File: src/rtl/reg_view.sv
// Register-file viewer: snapshots one 16-bit register and multiplexes it as four
// hex digits on a 7-segment display, selected manually (step) or by auto-scan.
module reg_view #(
    parameter int REFRESH_DIV  = 1024,
    parameter int DWELL_FRAMES = 64
) (
    input  logic        clk,
    input  logic        rst,
    input  logic        auto,
    input  logic        step,
    output logic [2:0]  rd_addr,
    input  logic [15:0] rd_data,
    output logic [2:0]  cur_reg,
    output logic [3:0]  digit_an,
    output logic [6:0]  seg
);

    localparam int DIV_W = (REFRESH_DIV > 2) ? $clog2(REFRESH_DIV) : 1;
    localparam logic [DIV_W-1:0] DIV_MAX   = DIV_W'(REFRESH_DIV - 1);
    localparam logic [7:0]       DWELL_MAX = 8'(DWELL_FRAMES - 1);

    typedef enum logic [1:0] {
        FETCH = 2'd0,
        LATCH = 2'd1,
        SHOW  = 2'd2
    } state_t;

    state_t           state_q, state_d;
    logic [2:0]       cur_reg_q, cur_reg_d;
    logic [15:0]      snap_q, snap_d;
    logic [DIV_W-1:0] div_q, div_d;
    logic [1:0]       digit_q, digit_d;
    logic [7:0]       frame_q, frame_d;
    logic             step_q;
    logic [3:0]       an_q, an_d;
    logic [6:0]       seg_q, seg_d;

    logic div_wrap_s, frame_done_s, step_edge_s, auto_adv_s;

    function automatic logic [6:0] hex_to_seg(input logic [3:0] v);
        logic [6:0] s;
        case (v)
            4'h0:    s = 7'b1000000;
            4'h1:    s = 7'b1111001;
            4'h2:    s = 7'b0100100;
            4'h3:    s = 7'b0110000;
            4'h4:    s = 7'b0011001;
            4'h5:    s = 7'b0010010;
            4'h6:    s = 7'b0000010;
            4'h7:    s = 7'b1111000;
            4'h8:    s = 7'b0000000;
            4'h9:    s = 7'b0010000;
            4'hA:    s = 7'b0001000;
            4'hB:    s = 7'b0000011;
            4'hC:    s = 7'b1000110;
            4'hD:    s = 7'b0100001;
            4'hE:    s = 7'b0000110;
            4'hF:    s = 7'b0001110;
            default: s = 7'b1111111;
        endcase
        return s;
    endfunction

    assign rd_addr  = cur_reg_q;
    assign cur_reg  = cur_reg_q;
    assign digit_an = an_q;
    assign seg      = seg_q;

    // Next-state: refresh timing, fetch sequencing, register selection, display drive
    always_comb begin
        state_d   = state_q;
        cur_reg_d = cur_reg_q;
        snap_d    = snap_q;
        frame_d   = frame_q;

        div_wrap_s   = (div_q == DIV_MAX);
        div_d        = div_wrap_s ? '0 : div_q + DIV_W'(1);
        digit_d      = div_wrap_s ? digit_q + 2'd1 : digit_q;
        frame_done_s = div_wrap_s && (digit_q == 2'd3);
        step_edge_s  = step && !step_q;
        auto_adv_s   = (state_q == SHOW) && frame_done_s && auto && (frame_q == DWELL_MAX);

        case (state_q)
            FETCH:   state_d = LATCH;
            LATCH: begin
                state_d = SHOW;
                snap_d  = rd_data;
            end
            SHOW: begin
                if (frame_done_s) begin
                    state_d = FETCH;
                end else begin
                    state_d = SHOW;
                end
            end
            default: state_d = FETCH;
        endcase

        if (!auto) begin
            frame_d = 8'd0;
        end else if ((state_q == SHOW) && frame_done_s) begin
            frame_d = (frame_q == DWELL_MAX) ? 8'd0 : frame_q + 8'd1;
        end else begin
            frame_d = frame_q;
        end

        // A step edge and an auto-advance on the same cycle still move by one register
        if (step_edge_s || auto_adv_s) begin
            cur_reg_d = cur_reg_q + 3'd1;
            frame_d   = 8'd0;
        end else begin
            cur_reg_d = cur_reg_q;
        end

        if (step_edge_s) begin
            state_d = FETCH;
        end else begin
            state_d = state_d;
        end

        an_d  = ~(4'b0001 << digit_q);
        seg_d = hex_to_seg(snap_q[{digit_q, 2'b00} +: 4]);
    end

    // State registers with synchronous reset
    always_ff @(posedge clk) begin
        if (rst) begin
            state_q   <= FETCH;
            cur_reg_q <= 3'd0;
            snap_q    <= 16'd0;
            div_q     <= '0;
            digit_q   <= 2'd0;
            frame_q   <= 8'd0;
            step_q    <= 1'b0;
            an_q      <= 4'b1111;
            seg_q     <= 7'b1111111;
        end else begin
            state_q   <= state_d;
            cur_reg_q <= cur_reg_d;
            snap_q    <= snap_d;
            div_q     <= div_d;
            digit_q   <= digit_d;
            frame_q   <= frame_d;
            step_q    <= step;
            an_q      <= an_d;
            seg_q     <= seg_d;
        end
    end

endmodule

File: config.mk
export PLATFORM = ihp-sg13g2
export DESIGN_NAME = reg_view
export DESIGN_NICKNAME = d
export VERILOG_FILES = /design/src/rtl/reg_view.sv
export SDC_FILE = /design/constraint.sdc
export NUM_CORES = 1
export LEC_CHECK = 0
export BUFFER_PORTS_ARGS = -buffer_cell sg13g2_buf_2
export CAP_MARGIN = 20
export CORE_MARGIN = 30
export CORE_UTILIZATION = 25
export CTS_CLUSTER_DIAMETER = 30
export DETAILED_ROUTE_END_ITERATION = 6
export GPL_TIMING_DRIVEN = 0
export PLACE_DENSITY = 0.43
export SLEW_MARGIN = 20
export SYNTH_ARGS = -nofsm -noshare
export SYNTH_HDL_FRONTEND = slang
export SYNTH_SLANG_ARGS = --single-unit
File: constraint.sdc
create_clock -name clk -period 1.91 [get_ports clk]
set_clock_uncertainty 0.2 [all_clocks]
set_input_delay 0.382 -clock clk [delete_from_list [all_inputs] [get_ports clk]]
set_output_delay 0.382 -clock clk [all_outputs]
set_load 0.01 [all_outputs]
Yosys cells after proc, flatten, opt, wreduce, memory -nomap -nowiden --
Memories as Yosys holds them, arrays and structs flattened. A register that Yosys moved wholly into a read port is not among the register bits. Cells that the tools add are included. Widths: inputs -> output; s select.
Storage, ports and cells: word-level logic and storage cells 36, output and inout port bits 17, bits in read-only memories 112, memories 1, register bits 46, input port bits 20
Memories:
- (no name shown) | depth 16, width 7, read ports 1, clocked after Yosys merged registers in 1, wr ports 0, RTL line 42 | case (v)
Cells by class: shifts and indexed selects 2, reductions and logical operators 11, bitwise logic cells 2, multiplexer cells 3, eq/ne operators 5, add/sub/neg operators 4
Operator list (count):
- $shiftx 16x5->4 | 1
- $add 10x1->10 const B | 1
- $eq 10x10->1 const B | 1
- $add 8x1->8 const B | 1
- $eq 8x6->1 const B | 1
- $mux 8 | 1
- $pmux 2 s3 | 1
- $logic_and 1x1->1 | 5
- $eq 2x2->1 const B | 2
- $not 4->4 | 1
- $reduce_or 2->1 | 2
- $shl 1x2->4 const A | 1
- $add 3x1->3 const B | 1
- $reduce_or 3->1 | 1
- $add 2x1->2 const B | 1
- $eq 2x1->1 const B | 1
- $logic_not 2->1 | 1
- $mux 2 | 1
- $logic_not 1->1 | 1
- $logic_or 1x1->1 | 1
- $not 1->1 | 1

Longest topological paths before layout --
Gate-level depths: netlist (run 1).
depth in word-level cells 7, gate-level depth with buffers 7, mapped depth without buffers 5

Worst setup path after synthesis (run 1) --
Ideal clock, no wire load.
path kind flip-flop to flip-flop, from register div_q[7], to register cur_reg_q[2] (netlist: cur_reg[2]), library setup time 122 ps, arrival time 1181 ps, path slack 407 ps, cell stages (with the launch flop) 6, data required time 1588 ps, path buffers 0, cells stage by stage dfrbpq_1 -> nand4_1 -> nor4_2 -> nand4_1 -> a21oi_1 -> mux2_1
Between the ends: cells in the longest elaborated chain, start to end 6
RTL lines:
- start, declared | RTL line 31 | logic [DIV_W-1:0] div_q, div_d;
- start signal, assigned | RTL line 141 | div_q <= div_d;
- $eq 10x10->1 | RTL line 76 | div_wrap_s = (div_q == DIV_MAX);
- $logic_and 1x1->1 | RTL line 79 | frame_done_s = div_wrap_s && (digit_q == 2'd3);
- $logic_and 1x1->1 (3 in series) | RTL line 81 | auto_adv_s = (state_q == SHOW) && frame_done_s && auto && (frame_q == DWELL_MAX);
- $logic_or 1x1->1 | RTL line 108 | if (step_edge_s || auto_adv_s) begin
- end signal, assigned | RTL line 139 | cur_reg_q <= cur_reg_d;
- end, declared | RTL line 29 | logic [2:0] cur_reg_q, cur_reg_d;
No other way between the ends. A chain may end at the register's enable or synchronous reset.

Worst setup path after layout (run 1) --
from register digit_q[0], to register cur_reg_q[1] (netlist: cur_reg[1])
Between the ends: cells in the longest elaborated chain, start to end 6
RTL lines:
- start, declared | RTL line 32 | logic [1:0] digit_q, digit_d;
- start signal, assigned | RTL line 142 | digit_q <= digit_d;
- $eq 2x2->1 | RTL line 79
- $logic_and 1x1->1 | RTL line 79
- $logic_and 1x1->1 (3 in series) | RTL line 81
- $logic_or 1x1->1 | RTL line 108
No other way between the ends.

==> key figures, run 1 <==
Outcome
  – Status: complete, no violations

Layout
  – Area Growth Syn to Fin: 20.88%
  – Max reg flops: 16
  – Fin util: a little under a third
  – Fraction of layout cells with a size suffix above 1: 14.63%
  – Most frequent cells in the layout: dfrbpq_1, tiehi, nand2_1
  – Layout fillers: approximately 1.2k
  – Post-route cell area: 5547 um^2
  – Largest Register: snap_q
  – # nets final: roughly 390
  – Ant. Diodes: 0
  – Biggest regs: snap_q (16), div_q (10), frame_q (8)

Placement
  – Post-DP Area: roughly 5400 um^2
  – Placed wire-length estimate: 6.478 mm
  – Gpl congestion: between 0.4 and 0.5
  – Port bufs: 36

Global route
  – Initial antenna violation count: 0
  – Grt total ovfl: 0
  – Vias in the first global route: 2081
  – Largest net degree at the start of global routing: 9
  – Gr usage total: under 10%
  – First-pass GRT wire length: 13.13 mm

Flow run
  – Max cap viols: 0

Timing
  – Fin. Hold Viols: 0
  – Final Max Slew Viols: 0
  – Worst-margin pin slew: 0.3563 ns
  – Tcrit/Tclk final: 91.77%
  – RSZ-0062 raised after global routing: false
  – Fin Hold WS: around 0.079 ns
  – Setup_tns: 0 ns
  – FMAX: 570.5 MHz
  – Max-fanout violation count: 0
  – Final setup viols: 0
  – Crit path time final: approximately 1.8 ns
  – Slew headroom: between 80% and 90%

Synth
  – Yosys reg bits: 53
  – Synth warn: 1
  – Synth Area per Inst: roughly 18 um^2
  – Netlist cell types: 29
  – Post-synthesis sequential area ratio: 56.58%
  – Post-Synthesis Cells: roughly 260
  – Ys flop type: dfrbpq_1
  – Synthesized area: between 4000 and 5000 um^2

Clock tree
  – Clock sinks: between 50 and 60
  – CTS tree: done
  – CTS root buffer: buf_4
  – Htree depth: 3
  – Worst skew pair latency: between 0.2 and 0.25 ns
  – CTS max path bufs: 2
  – Worst-path clk slew: about 0.05 ns
  – CTS buffer count: 9

Routing
  – Drt pass-1 iters: 4
  – Post-DR vias/cell: approximately 5.1
  – DR vias: approximately 1.9k
  – DRC errors left: 0
  – Remaining antenna violation count: 0
  – DR iter-0 viols: between 40 and 50
  – Total Wirelength: 8.258 mm
  – Wire length per cell: 22.38 um

Floorplan
  – Width of the chip: 195.5 um
  – Row cnt: 35
  – Die Area: roughly 38000 um^2
  – Core area: 17840 um^2
  – Ports: 37
  – Starting Density: roughly a quarter
  – Tapcell count: 0
  – Die H: about 200 um

Setup path
  – R2r setup slk: 0.16 ns
  – Data required, critical path: approximately 1.8 ns
  – Critical Path Start: digit_q[0]$_SDFFE_PP0P_
  – Crit end category: register
  – Crit path kind: register to register
  – Crit path capture: cur_reg[1]$_SDFFE_PP0P_
  – Reg-to-Reg End: cur_reg[1]$_SDFFE_PP0P_
  – Worst Path Arrival: 1.68 ns
  – Reg2reg start: digit_q[0]$_SDFFE_PP0P_
  – Largest stage delay, worst path: roughly 0.20 ns
  – Most common cell on crit path: buf_2
  – CP max stage cell: dfrbpq_1
  – Worst Setup Start Kind: register
  – CP Max Fanout: 8
  – CP cell instances: buf_8 -> buf_2 -> nand2_1 -> nor4_2 -> buf_2 -> nand4_1 -> buf_4 -> a21oi_2 -> mux2_1
  – R2R cell count: 9

Pwr
  – Clk network pwr share: 20.2%
  – Power per Cell Area: around 380 nW/um^2
  – Gate power share: 6.7%
  – Lkg Pwr: 778.3 nW
  – Seq pwr share: 73.1%
  – Net switching power: approximately 0.35 mW
  – Maximum VDD drop: 2865 uV
  – Sw Ratio: roughly 16%
  – Pint: between 1.5 and 2 mW

Hold path
  – HP Class: register to register
[critical path, delay by kind of cell (launching register included)]
kind | cells | cell delay [ns]
AND/OR/NAND/NOR | 3 | 0.44
AO/OA/AOI/OAI | 1 | 0.09
multiplexers | 1 | 0.17
buffers and inverters | 4 | 0.54
flip-flops | 1 | 0.20
[worst min path at each step]
stage                                from                      end  depth (start not counted)
floorplan           state_q[1]$_SDFF_PP0_    state_q[0]$_SDFF_PP0_                          1
global placement    state_q[1]$_SDFF_PP0_    state_q[0]$_SDFF_PP0_                          1
detailed placement  state_q[1]$_SDFF_PP0_    state_q[0]$_SDFF_PP0_                          1
CTS                 state_q[1]$_SDFF_PP0_    state_q[0]$_SDFF_PP0_                          1
global route                  rd_data[13]  snap_q[13]$_SDFFE_PP0P_                          3
finish              state_q[1]$_SDFF_PP0_    state_q[0]$_SDFF_PP0_                          1
[per-layer routing]
| metal | wire (um) | up-vias | share of wire [%] | GRT usage (%) |
|---|---|---|---|---|
| Metal3 | 4032 | 13 | 49 | 5.365 |
| Metal4 | 29 | 0 | 0.35 | 0 |
| Metal5 | 0 | - | 0 | 0 |
| Metal1 | - | 1068 | - | - |
| Metal2 | 4196 | 800 | 51 | 7.014 |
[metrics by stage]
| stage | instances | power, mW | setup slack [ns] |
|---|---|---|---|
| 2_1_floorplan | 308 | 1.651 | 0.4069 |
| 3_3_place_gp | 344 | 1.707 | 0.04961 |
| 3_5_place_dp | 356 | 1.714 | -0.1162 |
| 4_1_cts | 369 | 2.150 | 0.01897 |
| 5_1_grt | 369 | 2.211 | 0.02797 |
| 6_report | 369 | 2.116 | 0.1571 |
[logic make-up after synthesis]
| family | count (synthesis) | synth area share (%) |
|---|---|---|
| other | 1 | 0.1582 |
| AO/OA/AOI/OAI | 32 | 6.643 |
| XOR/XNOR | 18 | 5.694 |
| multiplexers | 8 | 4.903 |
| buffers and inverters | 23 | 3.875 |
| flip-flops | 53 | 56.58 |
| AND/OR/NAND/NOR | 121 | 22.14 |
[power by group through the flow]
stage	Sequential [mW]	Clock [mW]	Combinational (mW)
floorplan	1.57	0	0.0815
global placement	1.57	0	0.138
detailed placement	1.57	0	0.144
CTS	1.55	0.459	0.144
global route	1.55	0.500	0.163
finish	1.55	0.427	0.141
[cells in the mapped netlist, drive strengths merged (5+ instances only)]
cell type,count,area [um^2]
dfrbpq,53,2596
nor2b,11,99.79
xor2,13,188.7
xnor2,5,72.58
buf,15,134.3
a21oi,26,241.3
nor2,29,210.5
nand4,9,97.98
nand3,11,99.79
inv,8,43.55
nand2,43,312.1
[timing repair]
item	in CTS	in global routing
pin swaps	1	0
resized for setup	1	2
endpoints found under the setup margin	11	11
hold endpoints to repair	0	0
setup buffers	1	0
hold buffers	0	0
[area by class of cell]
class                      instances  area (um^2)  area share, %
tie                               53        384.7          6.935
buffer                            15        134.3          2.421
timing repair buffer              49        433.6          7.818
sequential                        53         2596          46.81
inverter                           8        43.55         0.7851
clock buffer                       9        130.6          2.355
multi-input combinational        179         1807          32.58
clock inverter                     3        16.33         0.2944
No activity file was read; power rests on OpenSTA's default activity.
==> run 2, diff against run 1 <==
--- a/config.mk
+++ b/config.mk
@@ -13,6 +13,7 @@
 export DETAILED_ROUTE_END_ITERATION = 6
 export GPL_TIMING_DRIVEN = 0
 export PLACE_DENSITY = 0.43
+export RECOVER_POWER = 50
 export SLEW_MARGIN = 20
 export SYNTH_ARGS = -nofsm -noshare
 export SYNTH_HDL_FRONTEND = slang
==> run 2 against run 1 <==
Routed wire length decreased by 0.40%. Sequential power about the same. Utilization decreased by 0.18 points. Via count down 0.21%. Register-to-register slack about the same. First-iteration DRC count is the same. Sequential share of layout area grew 0.28 points. Critical path type unchanged. Critical path depth did not move.
==> key figures, run 2 (synthesis gave the netlist of run 1 again) <==
Layout
  – Most frequent cells in the layout: dfrbpq_1, tiehi, nand2_1
  – Area Growth Syn to Fin: 20.17%
  – Fin cells: about 370
  – Area occupied by multi-input gates: about 1800 um^2
  – Max reg flops: 16
  – # nets final: between 300 and 400
  – FF+latch area: 2596 um^2
  – Fin util: 30.90%
  – Layout fillers: between 1k and 1.5k
  – Biggest regs: snap_q (16), div_q (10), frame_q (8)
  – Fraction of layout cells with a size suffix above 1: between 9 and 10%
  – Largest Register: snap_q
  – Ant. Diodes: 0

Floorplan
  – Core area: 17840 um^2
  – Tapcell count: 0
  – Ports: 37
  – Width of the chip: 195.5 um
  – Starting Density: 25.71%
  – Die Area: 38210 um^2
  – Die H: 195.5 um
  – Row cnt: 35

Clock tree
  – CTS max path bufs: 2
  – Worst-path clk slew: 0.05 ns
  – Worst skew pair latency: 0.24 ns
  – Clock sinks: 53
  – CTS buffer count: 9
  – CTS tree: done
  – CTS root buffer: buf_4
  – Htree depth: 3

Routing
  – DR vias: 1877
  – Remaining antenna violation count: 0
  – DR iter-0 viols: 47
  – Total Wirelength: 8.225 mm
  – Wire length per cell: approximately 22 um
  – DRC errors left: 0
  – Post-DR vias/cell: about 5.1
  – Drt pass-1 iters: 4

Placement
  – Gpl congestion: between 0.4 and 0.5
  – Cell Count Post-Placement: approximately 360
  – Placed wire-length estimate: 6.478 mm
  – Port bufs: 36

Timing
  – Fin. Hold Viols: 0
  – Setup_tns: 0 ns
  – Fin Hold WS: 0.07833 ns
  – Slew headroom: around 86%
  – Max-fanout violation count: 0
  – Crit path time final: 1.753 ns
  – Worst-margin pin slew: 0.3549 ns
  – Final setup viols: 0
  – RSZ-0062 raised after global routing: false
  – Tcrit/Tclk final: 91.76%
  – Final Max Slew Viols: 0
  – FMAX: 570.6 MHz

Global route
  – Metal4 Usage GRT: 0%
  – Metal2 Usage GRT: around 7%
  – Largest net degree at the start of global routing: 9
  – GRT busiest layer: Metal2
  – Vias in the first global route: about 2.1k
  – Grt total ovfl: 0
  – First-pass GRT wire length: 13.13 mm
  – Initial antenna violation count: 0
  – Gr usage total: under 10%
  – GRT Metal3 Usage: 5.365%

Setup path
  – Most common cell on crit path: buf_2
  – CP max stage cell: dfrbpq_1
  – Worst Setup Start Kind: register
  – Largest stage delay, worst path: roughly 0.2 ns
  – Crit end category: register
  – Data required, critical path: around 1.8 ns
  – CP Max Fanout: 8
  – Crit path kind: register to register
  – Critical Path Start: digit_q[0]$_SDFFE_PP0P_
  – Reg2reg start: digit_q[0]$_SDFFE_PP0P_
  – CP cell instances: buf_8 -> buf_2 -> nand2_1 -> nor4_2 -> buf_2 -> nand4_1 -> buf_4 -> a21oi_2 -> mux2_1
  – Worst Path Arrival: roughly 1.7 ns

Pwr
  – Maximum VDD drop: 2874 uV
  – Power per Cell Area: ~380 nW/um^2
  – Lkg Pwr: slightly below 800 nW

Hold path
  – Worst Hold Launch: state_q[1]$_SDFF_PP0_
  – HP Class: register to register

Outcome
  – Status: complete, no violations

Flow run
  – Max cap viols: 0
run 2: cell count changes in the layout (fill, tap and decap cells not counted):
cell and change:
buf_1 +18, buf_2 -18
run 2: timing repair:
| item | in CTS | in global routing |
|---|---|---|
| setup endpoints to repair | 11 | 11 |
| setup buffers | 1 | 0 |
| resized for setup | 1 | 2 |
| hold buffers | 0 | 0 |
| pin swaps | 1 | 0 |
run 2: path summary, 6_finish.rpt:
kind	to	slack [ns]	cells past startpoint
setup / recovery	cur_reg[1]$_SDFFE_PP0P_	0.16	9
hold / removal	state_q[0]$_SDFF_PP0_	0.08	1
setup reg to reg	cur_reg[1]$_SDFFE_PP0P_	0.16	9
hold reg to reg	state_q[0]$_SDFF_PP0_	0.08	1
run 2: routing by layer:
layer / part of all wire (%) / wire [um]
Metal5: 0 / 0
Metal4: 0.22 / 18
Metal2: 51 / 4178
Metal3: 49 / 4028
run 2: layout make-up:
class,count,share of cell area [%]
inverter,8,0.7897
clock buffer,9,2.369
tie,53,6.976
sequential,53,47.09
clock inverter,3,0.2962
multi-input combinational,179,32.77
buffer,15,2.435
timing repair buffer,49,7.272
run 2: power by group:
group | switching, mW | internal [mW]
Combinational | 0.0829 | 0.0538
Sequential | 0.0147 | 1.53
Clock | 0.248 | 0.179
Total | 0.346 | 1.77
run 2: worst max-delay path: cells and delay by family (launching register included):
kind	cells	cell delay (ns)
buf+inv	4	0.54
simple gates	3	0.44
flops	1	0.20
mux	1	0.17
compound gates	1	0.09
run 2: per-stage QoR:
stage / area, um^2 / setup WS, ns / power, mW
detailed placement: 5380 / -0.1162 / 1.714
global route: 5514 / 0.02797 / 2.206
global placement: 5293 / 0.04961 / 1.707
finish: 5514 / 0.1574 / 2.112
floorplan: 4966 / 0.4069 / 1.651
CTS: 5543 / 0.01897 / 2.150
==> run 3, diff against run 2 <==
--- a/config.mk
+++ b/config.mk
@@ -10,8 +10,10 @@
 export CORE_MARGIN = 30
 export CORE_UTILIZATION = 25
 export CTS_CLUSTER_DIAMETER = 30
+export CTS_CLUSTER_SIZE = 7
 export DETAILED_ROUTE_END_ITERATION = 6
 export GPL_TIMING_DRIVEN = 0
+export MAX_ROUTING_LAYER = Metal4
 export PLACE_DENSITY = 0.43
 export RECOVER_POWER = 50
 export SLEW_MARGIN = 20
==> run 3 against run 2 <==
Sequential share of layout area stayed put. Critical path depth unchanged. Utilization stayed put. Clock power about the same. Power is essentially flat. Sequential power about the same. Via count is 0.59% higher. Cell count did not move. Critical path type unchanged. Clock-buffer cell count unchanged. Critical endpoint is now cur_reg[2]$_SDFFE_PP0P_. Register-to-register slack about the same.
==> key figures, run 3 (synthesis gave the netlist of run 1 again) <==
Layout
  – Ant. Diodes: 0
  – Area Growth Syn to Fin: 20.17%
  – Biggest regs: snap_q (16), div_q (10), frame_q (8)
  – Fraction of layout cells with a size suffix above 1: between 9 and 10%
  – Max reg flops: 16
  – Layout fillers: about 1.2k
  – Largest Register: snap_q
  – # nets final: 388
  – Most frequent cells in the layout: dfrbpq_1, tiehi, nand2_1
  – Fin util: a little under a third

Setup path
  – Crit end category: register
  – R2r setup slk: roughly 0.15 ns
  – Data required, critical path: ~1.8 ns
  – Most common cell on crit path: buf_2
  – Worst Setup Start Kind: register
  – Bufs and invs on worst path: 4
  – Largest stage delay, worst path: about 0.2 ns
  – R2R cell count: 9
  – CP Max Fanout: 8
  – Reg2reg start: digit_q[0]$_SDFFE_PP0P_
  – Worst Path Arrival: ~1.7 ns
  – Reg-to-Reg End: cur_reg[2]$_SDFFE_PP0P_
  – CP delay by family, top: buffers and inverters
  – CP cell instances: buf_8 -> buf_2 -> nand2_1 -> nor4_2 -> buf_2 -> nand4_1 -> buf_4 -> a21oi_1 -> mux2_1
  – Crit path kind: register to register
  – CP max stage cell: dfrbpq_1

Routing
  – DR iter-0 viols: 59
  – Post-DR vias/cell: between 5 and 6
  – DR vias: 1888
  – Drt pass-1 iters: 4
  – DRC errors left: 0
  – Remaining antenna violation count: 0
  – Wire length per cell: roughly 22 um
  – Total Wirelength: slightly above 8 mm

Clock tree
  – Worst skew pair latency: about 0.24 ns
  – Worst-path clk slew: 0.05 ns
  – Htree depth: 3
  – Clock sinks: 53
  – CTS buffer count: 9
  – CTS root buffer: buf_4
  – CTS Hold Bufs: 0
  – CTS tree: done
  – CTS max path bufs: 2

Pwr
  – Net switching power: 0.3448 mW
  – Maximum VDD drop: ~2900 uV
  – Power per Cell Area: between 300 and 400 nW/um^2
  – Clk network pwr share: 20.2%
  – Sw Ratio: between 10% and 20%
  – Lkg Pwr: just under 800 nW
  – Seq pwr share: between 70% and 80%
  – Pint: 1.765 mW
  – Gate power share: 6.5%
  – Tot Pwr: 2.111 mW

Placement
  – Placed wire-length estimate: about 6.5 mm
  – Gpl congestion: about 0.61
  – Port bufs: 36

Hold path
  – Hold Path End: state_q[0]$_SDFF_PP0_
  – Hold Path Depth: 1
  – HP Class: register to register
  – Worst Hold Launch: state_q[1]$_SDFF_PP0_

Timing
  – Crit path time final: ~1.8 ns
  – Fin Hold WS: 0.07981 ns
  – Final setup viols: 0
  – Worst-margin pin slew: between 0.3 and 0.4 ns
  – Slew headroom: between 80% and 90%
  – Tcrit/Tclk final: roughly nine tenths
  – Fin. Hold Viols: 0
  – FMAX: around 570 MHz
  – Max-fanout violation count: 0
  – RSZ-0062 raised after global routing: false
  – Final Max Slew Viols: 0

Floorplan
  – Starting Density: around a quarter
  – Ports: 37
  – Tapcell count: 0
  – Die H: 195.5 um
  – Die Area: about 38000 um^2
  – Core area: about 18000 um^2
  – Row cnt: 35
  – Width of the chip: 195.5 um

Global route
  – Vias in the first global route: 2091
  – Initial antenna violation count: 0
  – Grt total ovfl: 0
  – Largest net degree at the start of global routing: 9
  – Gr usage total: under 10%
  – First-pass GRT wire length: ~13 mm

Outcome
  – Status: complete, no violations

Flow run
  – Max cap viols: 0
-- run 3: cell counts in the layout (fill, tap and decap cells not counted) --
No cell type changed its count.
-- run 3: worst register-to-register path: stages, from the launching register on --
cell,delay (ns)
dfrbpq_1,0.20
buf_8,0.07
buf_2,0.17
nand2_1,0.14
nor4_2,0.17
buf_2,0.18
nand4_1,0.13
buf_4,0.12
a21oi_1,0.09
mux2_1,0.17
-- run 3: power groups by stage --
stage               logic, mW  clock network, mW  registers (mW)
CTS                     0.144              0.459            1.55
global placement        0.138                  0            1.57
global route            0.158              0.500            1.55
floorplan              0.0815                  0            1.57
finish                  0.137              0.427            1.55
detailed placement      0.144                  0            1.57
-- run 3: how the worst max path moves through the flow --
stage / startpoint / slack (ns) / end / depth (start not counted)
floorplan: div_q[7]$_SDFF_PP0_ / 0.41 / cur_reg[2]$_SDFFE_PP0P_ / 5
global route: digit_q[0]$_SDFFE_PP0P_ / 0.03 / cur_reg[2]$_SDFFE_PP0P_ / 9
finish: digit_q[0]$_SDFFE_PP0P_ / 0.15 / cur_reg[2]$_SDFFE_PP0P_ / 9
global placement: div_q[7]$_SDFF_PP0_ / 0.05 / cur_reg[2]$_SDFFE_PP0P_ / 5
detailed placement: digit_q[0]$_SDFFE_PP0P_ / -0.12 / cur_reg[2]$_SDFFE_PP0P_ / 8
CTS: digit_q[1]$_SDFFE_PP0P_ / 0.02 / cur_reg[2]$_SDFFE_PP0P_ / 9
-- run 3: layout make-up --
| type | count | area [um^2] | share of cell area (%) |
|---|---|---|---|
| Clock buffer | 9 | 130.6 | 2.369 |
| Tie cell | 53 | 384.7 | 6.976 |
| Clock inverter | 3 | 16.33 | 0.2962 |
| Buffer | 15 | 134.3 | 2.435 |
| Timing Repair Buffer | 49 | 401.0 | 7.272 |
| Inverter | 8 | 43.55 | 0.7897 |
| Sequential cell | 53 | 2596 | 47.09 |
| Multi-Input combinational cell | 179 | 1807 | 32.77 |
-- run 3: metrics by stage --
step	instances	worst slack, ns	instance area (um^2)	setup TNS (ns)
5_1_grt	369	0.02797	5514	0
6_report	369	0.1537	5514	0
2_1_floorplan	308	0.4069	4966	0
3_3_place_gp	344	0.04961	5293	0
3_5_place_dp	356	-0.1162	5380	-0.9403
4_1_cts	369	0.01897	5543	0
-- run 3: what timing repair did --
item,4_1_cts,5_1_grt
pin swaps,1,0
setup endpoints to repair,11,11
resized for setup,1,2
setup buffers,1,0
-- run 3: layer usage --
| metal | global-route usage, % | up-vias | routed length [um] |
|---|---|---|---|
| Metal1 | - | 1068 | - |
| Metal2 | 7.071 | 809 | 4173 |
| Metal3 | 5.329 | 11 | 4030 |
| Metal4 | 0 | 0 | 35 |
| Metal5 | - | - | 0 |
